==> src/rtl/apb_master.sv <==
// APB initiator bridging the core's single-request data port to NUM_SLAVES
// peripherals. Decodes 4 KB windows at 0x1000_0000 and aborts on miss or timeout.
module apb_master #(
  parameter int NUM_SLAVES = 5,
  parameter int TIMEOUT    = 16
) (
  input  logic                       PCLK,
  input  logic                       PRESET,
  input  logic                       req,
  input  logic                       write,
  input  logic [31:0]                addr,
  input  logic [31:0]                wdata,
  output logic [31:0]                rdata,
  output logic                       ready,
  output logic                       err,
  output logic [31:0]                PADDR,
  output logic                       PWRITE,
  output logic [31:0]                PWDATA,
  output logic                       PENABLE,
  output logic [NUM_SLAVES-1:0]      PSEL,
  input  logic [32*NUM_SLAVES-1:0]   PRDATA,
  input  logic [NUM_SLAVES-1:0]      PREADY
);

  // Counter never exceeds TIMEOUT-1 because ACCESS is left at that value.
  localparam int CNT_W = (TIMEOUT > 2) ? $clog2(TIMEOUT) : 1;

  typedef enum logic [1:0] {
    IDLE   = 2'd0,
    SETUP  = 2'd1,
    ACCESS = 2'd2,
    ERROR  = 2'd3
  } state_t;

  state_t                  state;
  logic [NUM_SLAVES-1:0]   sel_oh;
  logic [CNT_W-1:0]        cnt;

  logic [NUM_SLAVES-1:0]   dec_oh;
  logic                    dec_hit;
  logic [31:0]             prdata_sel;
  logic                    pready_sel;

  always_comb begin
    dec_oh = '0;
    for (int i = 0; i < NUM_SLAVES; i++)
      dec_oh[i] = (addr[15:12] == 4'(i));
  end

  assign dec_hit = (addr[31:16] == 16'h1000) && (|dec_oh);

  // Response path is muxed by the latched one-hot select, so other slaves'
  // PREADY/PRDATA can never complete or corrupt the current transfer.
  always_comb begin
    prdata_sel = '0;
    for (int i = 0; i < NUM_SLAVES; i++)
      if (sel_oh[i])
        prdata_sel = prdata_sel | PRDATA[32*i +: 32];
  end

  assign pready_sel = |(PREADY & sel_oh);

  always_ff @(posedge PCLK or posedge PRESET) begin
    if (PRESET) begin
      state   <= IDLE;
      sel_oh  <= '0;
      cnt     <= '0;
      PADDR   <= '0;
      PWRITE  <= 1'b0;
      PWDATA  <= '0;
      PENABLE <= 1'b0;
      PSEL    <= '0;
      rdata   <= '0;
      ready   <= 1'b0;
      err     <= 1'b0;
    end else begin
      case (state)
        IDLE: begin
          ready   <= 1'b0;
          err     <= 1'b0;
          PSEL    <= '0;
          PENABLE <= 1'b0;
          if (req) begin
            PADDR  <= addr;
            PWRITE <= write;
            PWDATA <= wdata;
            sel_oh <= dec_oh;
            if (dec_hit) begin
              PSEL  <= dec_oh;
              cnt   <= '0;
              state <= SETUP;
            end else begin
              state <= ERROR;
            end
          end
        end

        SETUP: begin
          PENABLE <= 1'b1;
          state   <= ACCESS;
        end

        ACCESS: begin
          cnt <= cnt + 1'b1;
          if (pready_sel) begin
            rdata   <= PWRITE ? 32'h0 : prdata_sel;
            ready   <= 1'b1;
            err     <= 1'b0;
            PSEL    <= '0;
            PENABLE <= 1'b0;
            state   <= IDLE;
          end else if (cnt == CNT_W'(TIMEOUT - 1)) begin
            rdata   <= '0;
            ready   <= 1'b1;
            err     <= 1'b1;
            PSEL    <= '0;
            PENABLE <= 1'b0;
            state   <= IDLE;
          end
        end

        ERROR: begin
          rdata <= '0;
          ready <= 1'b1;
          err   <= 1'b1;
          state <= IDLE;
        end

        default: state <= IDLE;
      endcase
    end
  end

endmodule

==> config.mk <==
export PLATFORM = asap7
export DESIGN_NAME = apb_master
export DESIGN_NICKNAME = d
export VERILOG_FILES = /design/src/rtl/apb_master.sv
export SDC_FILE = /design/constraint.sdc
export NUM_CORES = 1
export LEC_CHECK = 0
export ABC_AREA = 1
export BUFFER_PORTS_ARGS = -buffer_cell BUFx4_ASAP7_75t_R
export CORE_MARGIN = 1
export CORE_UTILIZATION = 35
export CORNER = BC
export DETAILED_ROUTE_END_ITERATION = 16
export PLACE_DENSITY_LB_ADDON = 0.2
export SETUP_SLACK_MARGIN = 5.0
export SYNTH_ARGS = -nofsm -noshare
export SYNTH_HDL_FRONTEND = slang
export SYNTH_SLANG_ARGS = --single-unit
==> constraint.sdc <==
# times in ps, capacitances in fF
create_clock -name PCLK -period 340 [get_ports PCLK]
set_clock_uncertainty 10 [all_clocks]
set_input_delay 0 -clock PCLK [delete_from_list [all_inputs] [get_ports PCLK]]
set_output_delay 0 -clock PCLK [all_outputs]
set_load 2 [all_outputs]
Word-level counts from Yosys, hierarchy flattened
Cells that the tools add are included.
- $add $sub $neg: 1
- multipliers: 0
- div/mod/pow operators: 0
- order comparisons: 0
- equality and inequality tests: 12
- shift-type cells: 0
- muxes and demuxes: 30
- bitwise operators: 5
- reductions and logical operators: 16
- operators with widths (cell ; number):
    $mux W32 ; 8
    $or A32 B32 Y32 ; 4
    $pmux W32 S2 ; 1
    $mux W5 ; 4
    $eq A16 B13 Y1 const B ; 1
    $reduce_and A2 Y1 ; 6
    $pmux W5 S2 ; 1
    $reduce_or A5 Y1 ; 2
    $pmux W1 S3 ; 3
    $eq A4 B2 Y1 const B ; 2
    $mux W2 ; 4
    $mux W4 ; 2
    $pmux W2 S4 ; 1
    $pmux W4 S2 ; 1
    $reduce_bool A3 Y1 ; 2
    $and A5 B5 Y5 ; 1
    $mux W1 ; 5
    $add A4 B1 Y4 const B ; 1
    $eq A2 B2 Y1 const B ; 2
    $eq A4 B1 Y1 const B ; 1
    $eq A4 B3 Y1 const B ; 1
    $eq A4 B4 Y1 const B ; 1
    $logic_not A4 Y1 ; 1
    $ne A2 B2 Y1 const B ; 2
    6 further kinds ; 7
- register bits: 116
- latch bits: 0
- memory bits (writable): 0
- bits in read-only memories: 0
- input port bits: 233
- output and inout port bits: 105
- word-level logic and storage cells: 75
- memories: 0

Longest topological paths before layout
Gate-level depths: netlist (run 1).
- depth after elaboration: 12
- gate-level depth with buffers: 9
- gate-level depth less buffers: 9

Worst setup path before layout (run 1)
OpenSTA, ideal clock, no wires.
- kind: register to register
- start: reg cnt[0]
- end: reg rdata[0]
- setup time: 15.3 ps
- arrival: 179.2 ps
- required time: 314.7 ps
- setup slack: 135.6 ps
- stages on the path, launching flop included: 9
- buffers on the path: 1
- clock period less this slack: 204.4 ps
- cells stage by stage: DFFASRHQNx1 NOR2x1 NAND2x1 OA21x2 INVx3 NOR2x2 NOR2x2 BUFx6f OAI21x1
- word-level cells in the longest chain between the ends: 3
- ends and longest elaborated chain (element ; RTL line ; text):
    start, declared ; 37 ; logic [CNT_W-1:0] cnt;
    start signal, assigned ; 104 ; cnt <= cnt + 1'b1;
    $eq A4 B4 Y1 ; 112 ; end else if (cnt == CNT_W'(TIMEOUT - 1)) begin
    $ne A3 B3 Y1 (no line) ; -- ;
    $reduce_and A2 Y1 (no line) ; -- ;
    end signal, assigned ; 106 ; rdata <= PWRITE ? 32'h0 : prdata_sel;
    end, declared ; 13 ; output logic [31:0] rdata,
Every way passes these cells.
A chain may end at the register's enable or synchronous reset.

Worst setup path in the final report (run 1)
- start: reg state[0]
- end: reg rdata[26]
- word-level cells in the longest chain between the ends: 3
- elaborated cells between the ends (all ways): 6
- those cells by class: 3 x eq/ne; 1 x mux; 2 x reduce/logical
- ends and longest elaborated chain (element ; RTL line ; text):
    start, declared ; 35 ; state_t state;
    start signal, assigned ; 65 ; state <= IDLE;
    start signal, assigned ; 91 ; state <= SETUP;
    start signal, assigned ; 93 ; state <= ERROR;
    $eq A2 B2 Y1 ; 77 ; case (state)
    $ne A3 B3 Y1 (no line) / $reduce_bool A2 Y1 (equally long branches) ; -- ;
    $reduce_and A2 Y1 (no line) ; -- ;
Parallel ways exist; a longest one is shown, timed or not.

==> metrics.cfg, run 1 <==
[power]
p_int_mw = 2.06
seq_power_share_pct = 27.1
swShare_pct = 37.0
power_frac_clock_pct = 18.1
combPwrFrac_pct = 54.7
p_per_area_nw_per_um2 = 18400
p_leak_nw = 101
vdd_drop_max_mv = 8.64
switching_power_mw = 1.21

[route]
wirelength_um = 3410
drt_pass1_iterations = 4
drc_errors = 0
viasPerCell = 5.85
vias = 10500
postRouteAntennaNets = 0
drt_iter0_markers = 235
post_drt_wl_per_cell_um = 1.90

[final_layout]
fin_util_pct = 66.7
syn_to_final_growth_pct = 86.0
drive_gt1_share_pct = 55.0
finalNetCount = 1895
antennaDiodeCount = 0

[floorplan]
fp.dieH_um = 18.5
initial_utilization_pct = 35.9
coreArea_um2 = 267
io_pins = 338
num_rows = 60
die-area_um2 = 344
die_w_um = 18.5

[timing]
finalCritPeriodShare_pct = 80.4
worst_slew_pin_slew_ps = 153
maxSlewViolCount = 0
hold_viol_final = 0
finalSetupViolations = 0
slew_headroom_pct = 52.2
post-route-min-period_ps = 273
rsz0062_at_grt = no
timing.fmax_ghz = 3.66
setup_tns_ps = 0

[yosys]
yosysTopAreaCell = DFFASRHQNx1
synthFlopType = DFFASRHQNx1
synthArstFlopShare_pct = 100
synth_warnings = 1
post-synth-top-count-cell = INVx1
yosysUniqueCellTypes = 24
ys_seq_area_share_pct = 45.9
synth.top_cells.by_area = DFFASRHQNx1 46%, AO22x1 8.8%, NOR2x1 8.6%
ys_ff_latch = 116
netlist_instances = 722
synth_common_cells = 131 x INVx1, 116 x DFFASRHQNx1, 94 x NOR2x1, 75 x AO21x1, 64 x AO22x1
syn_area_per_cell_um2 = 0.133
syn_area_um2 = 95.7
synth_top_area_share_pct = 45.9

[worst_setup_path]
worst_setup_path_start_kind = register
critical_path_arrival_ps = 308
critPathSlowestCell = DFFASRHQNx1
crit_fanout = 32
setup.worst_path.class = reg -> reg
worstRegToRegCells = 7
regToRegSetupSlack_ps = 67
path_common_cell = NOR2x2
worstSetupEndpointType = register
r2r-start = state[0]
crit_chain = INVx8 -> NOR2x2 -> OA21x2 -> INVx3 -> NOR2x2 -> NOR2x2 -> OAI21x1
worst_path_dominant_cell_family = simple AND/OR/NAND/NOR gates
critPathMaxStageDelay_ps = 70
r2r_end = rdata[26]
crit_required_ps = 374
cp.buffers_inverters = 2

[placement]
dp_hpwl_um = 2120
gp_congestion = 0.553
portBuffers = 337

[cts]
cts_tree = built
cts-root-buf = BUFx4
cts.sink_count = 116
cts_setup_buffers = 0
htreeDepth = 4
clk_pin_slew_ps = 11
clk_latency_ps = 61
clockBufferDepth = 2
cts_buffers = 17

[run_status]
outcome = complete, no violations

[global_routing]
grt_max_degree = 56
grt_use_total_pct = 10.4
grt_pass1_wl_um = 4580
use_m3_pct = 19.8
grtUsagem4_pct = 4.83
grt_pass1_vias = 9000
busiest_layer = M2
gr-usage-m2_pct = 22.9
overflow = 0

[hold_path]
hold_end = state[0]
hold_path_class = in -> reg
hold_depth = 4
min-delay-start = req

[run]
drv_cap = 0

## kinds of logic (layout without fill, tap and decap cells)
family          count (synthesis)  count (layout)  share of synthesized area [%]
flops                         116             116                           45.9
other cells                     1             116                         0.0457
compound gates                192             192                           22.1
simple gates                  241             241                           22.4
buf+inv                       172            1010                           9.49
## tightest hold or removal path, stage by stage
cell and delay, ps:
BUFx2 10, BUFx4 17, BUFx2 14, AND3x4 35
## how the worst max path moves through the flow
stage	start	end	slack (ps)	cells past startpoint
floorplan	PRESET	PADDR[0]	115	1
global placement	state[0]	rdata[26]	77	7
detailed placement	state[0]	rdata[25]	73	7
CTS	state[0]	rdata[26]	70	7
global route	state[0]	rdata[26]	57	7
finish	state[0]	rdata[26]	67	7
## area by class of cell
cell class                      count  area (µm²)
Sequential cell                   116        44.0
Multi-Input combinational cell    433        42.7
Tap cell                          120        3.50
Inverter                          134        6.02
Clock inverter                     13        1.17
Clock buffer                       19        3.83
Timing Repair Buffer              844        71.7
Tie cell                          116        5.07
Fill cell                        1248        88.7
## state kept, by name, indices dropped and copies added (netlist names)
register  count
PENABLE       1
cnt           4
err           1
PWDATA       32
PADDR        32
rdata        32
state         2
PSEL          5
ready         1
PWRITE        1
sel_oh        5
## power by group through the flow
stage	Sequential, mW	Clock, mW	Combinational (mW)
floorplan	0.863	0	0.949
detailed placement	0.889	0	1.40
finish	0.889	0.593	1.79
global route	0.898	0.614	1.86
global placement	0.889	0	1.40
CTS	0.882	0.596	1.65
## layer usage
metal  wire length [µm]  vias to the layer above
M7                    0                        -
M6                    0                        0
M5                  171                        0
M4                  426                      168
M3                 1660                      799
M2                 1150                     5463
M1                    -                     4076
## stage by stage
step / hold WS (ps) / instance area [µm²] / power (mW) / cells / worst slack, ps
3_5_place_dp: 10.5 / 137 / 2.29 / 1267 / 72.5
5_1_grt: 0.242 / 178 / 3.38 / 1795 / 56.9
4_1_cts: -21.2 / 161 / 3.13 / 1563 / 70.1
2_1_floorplan: -7.08 / 101 / 1.81 / 837 / 115
3_3_place_gp: 10.3 / 137 / 2.28 / 1267 / 77.3
6_report: 0.997 / 178 / 3.27 / 1795 / 66.6
## timing repair
| action | 4_1_cts | 5_1_grt |
|---|---|---|
| hold endpoints to repair | 159 | 84 |
| hold buffers | 264 | 232 |
| gates resized for setup | 0 | 0 |
## cell usage in the layout (no fill, tap or decap), drive strengths merged
cell type | netlist | routed
NAND2 | 63 | 63
AOI22 | 1 | 1
AO21 | 75 | 75
OA21 | 2 | 2
DFFASRHQN | 116 | 116
OR4 | 4 | 4
TIEHI | 1 | 116
AO22 | 64 | 64
OR3 | 32 | 32
AND3 | 5 | 5
INV | 134 | 147
NOR2 | 97 | 97
NAND3 | 2 | 2
AND4 | 2 | 2
BUF | 38 | 863
AND2 | 36 | 36
OAI21 | 45 | 45
AOI21 | 5 | 5
(Power assumes the default switching activity.)
==> inputs of run 2 (changes only) <==
- clock period: 340 -> 260 ps (I/O delays scaled with it)
==> run 2 against run 1 <==
- sequential power is 30% higher
- sequential share of layout area fell by 0.28 points
- global-route usage about the same
- maximum frequency grew 13%
- hold slack worse by 0.72 ps
- wire length about the same
- utilization rose by 0.78 points
- critical endpoint is now rdata[23]
- highest routed layer unchanged
==> metrics.cfg, run 2 (synthesized netlist as in run 1, its figures left out) <==
[final_layout]
antennaDiodeCount = 0  ; unchanged
syn_to_final_growth_pct = 88.2
final_common_cell = BUFx2
finalNetCount = 1910  ; +0.79%
top_regs = PADDR (32), PWDATA (32), rdata (32)
fin_util_pct = 67.5  ; +0.78 points
post_layout_nonfiller_instances = 1810  ; +0.84%
drive_gt1_share_pct = 55.4  ; +0.40 points
final_cell_mix = 503 x BUFx2, 338 x BUFx4, 130 x INVx1

[global_routing]
grt_pass1_wl_um = 4580  ; -0.17%
grt_pass1_vias = 8847  ; -1.7%
grt_max_degree = 34  ; -39%
grt_use_total_pct = 10.4  ; +0.022 points
overflow = 0  ; unchanged

[power]
p_per_area_nw_per_um2 = 24000  ; +31%
finalPower_mw = 4.33  ; +32%
p_leak_nw = 102  ; +1.3%
vdd_drop_max_mv = 11.3  ; +31%

[run]
drv_cap = 0  ; unchanged

[placement]
placed_cells = 1275  ; +0.63%
dp_hpwl_um = 2180  ; +3.0%
portBuffers = 337  ; unchanged
gp_congestion = 0.553  ; +0.11%
pre_cts_ws_ps = 28.9  ; -43.7 ps

[route]
viasPerCell = 5.84  ; -0.27%
wl_m2_um = 1170  ; +1.8%
highest_layer = M5
postRouteAntennaNets = 0  ; unchanged
wirelength_um = 3410  ; about the same
drt_iter0_markers = 153  ; -35%
drt_pass1_iterations = 4  ; unchanged
vias = 10600  ; +0.56%
post_drt_wl_per_cell_um = 1.88  ; -0.89%
wl_m4_um = 420  ; -1.4%
routed-wl-m3_um = 1660  ; -0.42%
drc_errors = 0  ; unchanged

[floorplan]
io_pins = 338  ; unchanged
coreArea_um2 = 267  ; unchanged
fp.dieH_um = 18.5  ; unchanged
die_w_um = 18.5  ; unchanged
initial_utilization_pct = 35.9  ; unchanged
num_rows = 60  ; unchanged
die-area_um2 = 344  ; unchanged

[cts]
clockBufferDepth = 2  ; unchanged
cts_setup_buffers = 0  ; unchanged
clk_pin_slew_ps = 11  ; about the same
cts.sink_count = 116  ; unchanged
cts_buffers = 17  ; unchanged
cts_tree = built
clk_latency_ps = 65  ; +4 ps
htreeDepth = 4  ; unchanged
cts-root-buf = BUFx4

[worst_setup_path]
crit_fanout = 20  ; -38%
worst_setup_path_start_kind = register
crit_required_ps = 296  ; -79 ps
critical_path_arrival_ps = 278  ; -29 ps
setup.worst_path.class = reg -> reg
worstSetupEndpointType = register

[timing]
post-route-min-period_ps = 243  ; -30.6 ps
slew_headroom_pct = 66.8  ; +15 points
setup_tns_ps = 0  ; unchanged
rsz0062_at_grt = no
hold_viol_final = 0  ; unchanged
fin_ws_ps = 17.2  ; -49.4 ps
maxSlewViolCount = 0  ; unchanged
finalCritPeriodShare_pct = 93.4  ; +13 points
finalSetupViolations = 0  ; unchanged
worst_slew_pin_slew_ps = 106  ; -46.9 ps
timing.fmax_ghz = 4.12  ; +13%

[hold_path]
hold_path_class = in -> reg

[run_status]
outcome = complete, no violations

run 2: cell types whose count changed in the layout (fill, tap and decap cells not counted), sizes merged:
cell,delta
BUF,+14
CKINVDC,+3
INV,-2
run 2: worst max-delay path: stages (launching register included):
cell         delay [ps]
DFFASRHQNx1          44
INVx1                12
NAND2x1               9
AND3x1               17
BUFx2                14
NAND2x1               6
BUFx2                14
BUFx2                18
NOR2x2               20
NOR2x2               12
BUFx6f               21
OAI21x1              14
run 2: power by group:
part	internal, mW	switching (mW)
combinational	1.34	1.04
sequential	0.945	0.218
clock	0.430	0.352
run 2: area by class of cell:
type | instances | area, µm²
multi-input combinational | 433 | 42.7
inverter | 134 | 6.02
sequential | 116 | 44.0
tie | 116 | 5.07
timing repair buffer | 859 | 73.2
fill | 1226 | 86.7
clock inverter | 14 | 2.03
clock buffer | 18 | 3.60
tap | 120 | 3.50
run 2: per-stage QoR:
stage	hold slack [ps]	instance area, µm²
after floorplan	-7.08	101
after global placement	10.3	138
after detailed placement	10.5	138
after CTS	-22.7	163
after global routing	-2.46	180
final	0.272	180
run 2: repair_timing:
item / CTS / global route
resized for setup: 0 / 0
hold buffers: 263 / 240
setup endpoints to repair: 0 / 0
hold endpoints to repair: 146 / 86
run 2: routing by layer:
| layer | up-vias | track usage, % |
|---|---|---|
| M7 | - | 0 |
| M1 | 4106 | - |
| M4 | 174 | 3.93 |
| M2 | 5502 | 24.0 |
| M5 | 0 | 3.87 |
| M6 | 0 | 0 |
| M3 | 783 | 19.5 |
run 2: worst paths after layout:
check	start	endpoint	slack [ps]	cells past startpoint
max reg2reg	sel_oh[4]	rdata[23]	17	11
max in group asynchronous	PRESET	rdata[15]	184	7
min reg2reg	rdata[4]	rdata[4]	28	1
max	sel_oh[4]	rdata[23]	17	11
min	addr[14]	PADDR[14]	0.3	6
min in group asynchronous	PRESET	PADDR[26]	6	7
==> inputs of run 3 (changes only) <==
- BUFFER_PORTS_ARGS: -buffer_cell BUFx4_ASAP7_75t_R -> not set
- DONT_BUFFER_PORTS: not set -> 1
- MAX_ROUTING_LAYER: not set -> M5
==> run 3 against run 2 <==
- the flow now finishes with violations (hold timing)
- critical path type unchanged
- design area is 21% lower
- sequential power hardly changed
- combinational power shrank 26%
- critical path depth increased by 1
- worst setup slack worse by 2.9 ps
- register-to-register slack lost 3 ps
- hold slack worse by 39 ps
- largest power group unchanged
- power fell by 14%
- highest routed layer unchanged
- die area unchanged
- utilization down 14 points
- global-route usage rose by 1.2 points
- non-clock buffer count decreased by 410
==> metrics.cfg, run 3 (synthesized netlist as in run 1, its figures left out) <==
[run_status]
outcome = finished with violations
violations = hold timing

[global_routing]
grt_max_degree = 65  ; +91%
grt_pass1_vias = 7130  ; -19%
grt_pass1_wl_um = 3890  ; -15%
overflow = 0  ; unchanged
grt_use_total_pct = 11.6  ; +1.2 points

[floorplan]
fp.dieH_um = 18.5  ; unchanged
die-area_um2 = 344  ; unchanged
coreArea_um2 = 267  ; unchanged
initial_utilization_pct = 35.9  ; unchanged
die_w_um = 18.5  ; unchanged
io_pins = 338  ; unchanged
num_rows = 60  ; unchanged

[placement]
dp_hpwl_um = 1870  ; -14%
placed_cells = 937  ; -27%
gp_congestion = 0.607  ; +9.8%
portBuffers = 0  ; -100%

[worst_setup_path]
setup.worst_path.class = reg -> reg
critPathMaxStageDelay_ps = 44  ; about the same
worst_setup_path_start_kind = register
critical_path_arrival_ps = 282  ; +3 ps
path_common_cell = BUFx2
worstSetupEndpointType = register
crit_chain = INVx1 -> NAND2x1 -> BUFx2 -> AND3x1 -> BUFx2 -> NAND2x1 -> BUFx2 -> BUFx2 -> NOR2x2 -> NOR2x2 -> BUFx6f -> OAI21x1
crit_required_ps = 296  ; about the same
crit_fanout = 11  ; -45%
regToRegSetupSlack_ps = 14  ; -3 ps
critPathSlowestCell = DFFASRHQNx1

[final_layout]
fill_cells = 1331  ; +8.6%
final_cell_mix = 431 x BUFx2, 130 x INVx1, 116 x DFFASRHQNx1, 116 x TIEHIx1, 94 x NOR2x1
antennaDiodeCount = 0  ; unchanged
top_regs = PADDR (32), PWDATA (32), rdata (32)
post_layout_nonfiller_instances = 1400  ; -23%
final_common_cell = BUFx2
syn_to_final_growth_pct = 48.0
finalNetCount = 1500  ; -21%
drive_gt1_share_pct = 41.2  ; -14 points

[timing]
rsz0062_at_grt = yes
timing.fmax_ghz = 4.07  ; -1.2%
hold-worst-slack_ps = -38.2  ; -38.5 ps
worst_slew_pin_slew_ps = 126  ; +20.2 ps
slew_headroom_pct = 60.5  ; -6.3 points
finalCritPeriodShare_pct = 94.5  ; +1.1 points
hold_viol_final = 91  ; +91
maxSlewViolCount = 0  ; unchanged
finalSetupViolations = 0  ; unchanged
post-route-min-period_ps = 246  ; +2.89 ps
setup_tns_ps = 0  ; unchanged

[route]
routed-wl-m3_um = 1330  ; -19%
drt_pass1_iterations = 4  ; unchanged
viasPerCell = 6.23  ; +6.7%
drt_iter0_markers = 152  ; -0.65%
wl_m2_um = 1020  ; -13%
wirelength_um = 2880  ; -16%
drc_errors = 0  ; unchanged
highest_layer = M5
postRouteAntennaNets = 0  ; unchanged
wl_m4_um = 365  ; -13%
post_drt_wl_per_cell_um = 2.06  ; +9.2%
vias = 8721  ; -17%

[cts]
cts_tree = built
cts_buffers = 17  ; unchanged
cts.sink_count = 116  ; unchanged
clk_pin_slew_ps = 15  ; +3 ps
cts-root-buf = BUFx4
htreeDepth = 4  ; unchanged
cts_setup_buffers = 0  ; unchanged
clockBufferDepth = 2  ; unchanged
clk_latency_ps = 63  ; -2 ps

[power]
p_int_mw = 2.20  ; -19%
p_leak_nw = 72.3  ; -29%
seq_power_share_pct = 31.1  ; +4.2 points
swShare_pct = 40.5  ; +3.2 points
switching_power_mw = 1.50  ; -7.1%
combPwrFrac_pct = 47.2  ; -7.9 points
power_frac_clock_pct = 21.7  ; +3.6 points
vdd_drop_max_mv = 8.91  ; -21%
p_per_area_nw_per_um2 = 26100  ; +8.8%

[hold_path]
hold_path_class = in -> reg

[run]
drv_cap = 0  ; unchanged

## run 3: layer usage
metal  global-route usage (%)  vias up
M1                          -     3286
M2                       20.4     4543
M3                       16.4      714
M4                       4.09      178
M5                       3.15        0
M6                          -        0
M7                          -        -
## run 3: area by class of cell
class                   instances  area (µm²)  area share, %
tie cells                     116        5.07           3.58
well taps                     120        3.50           2.47
inverters                     134        6.02           4.25
multi-input cells             433        42.7           30.2
clock buffers                  18        3.60           2.54
flip-flops and latches        116        44.0           31.0
clock inverters                14        3.47           2.45
repair buffers                449        33.3           23.5
## run 3: worst max-delay path: cells and delay by family (launching register included)
kind                   cells  cell delay [ps]
AOI/OAI and AO/OA          1               11
DFF                        1               44
and+or+nand+nor            5               62
buffers and inverters      6               95
## run 3: what timing repair did
item | CTS | global route
resized for setup | 0 | 1
hold buffers | 196 | 235
endpoints found under the setup margin | 0 | 2
endpoints found under the hold margin | 232 | 97
## run 3: final timing paths
| kind | start | endpoint | cells past startpoint |
|---|---|---|---|
| max in group asynchronous | PRESET | PWDATA[20] | 8 |
| hold / removal | wdata[27] | PWDATA[27] | 4 |
| min in group asynchronous | PRESET | rdata[24] | 8 |
| setup / recovery | sel_oh[4] | rdata[23] | 12 |
| setup reg to reg | sel_oh[4] | rdata[23] | 12 |
| hold reg to reg | rdata[7] | rdata[7] | 1 |
## run 3: per-stage QoR
| stage | hold WS [ps] | setup WS, ps | instance area (µm²) | power, mW | util [%] |
|---|---|---|---|---|---|
| after floorplan | -7.08 | 35.3 | 101 | 2.37 | - |
| after global placement | -6.98 | 31.1 | 103 | 2.49 | 38.7 |
| after detailed placement | -6.86 | 27.5 | 103 | 2.49 | 38.7 |
| after CTS | -65.2 | 15.7 | 125 | 3.47 | 46.7 |
| after global routing | -40.5 | 4.86 | 142 | 3.83 | 53.1 |
| final | -38.2 | 14.3 | 142 | 3.70 | 53.1 |
## run 3: power groups by stage
stage               clock (mW)  sequential, mW  combinational (mW)
CTS                      0.815            1.15                1.51
floorplan                    0            1.13                1.24
global placement             0            1.16                1.34
finish                   0.805            1.15                1.75
detailed placement           0            1.16                1.34
global route             0.839            1.17                1.83
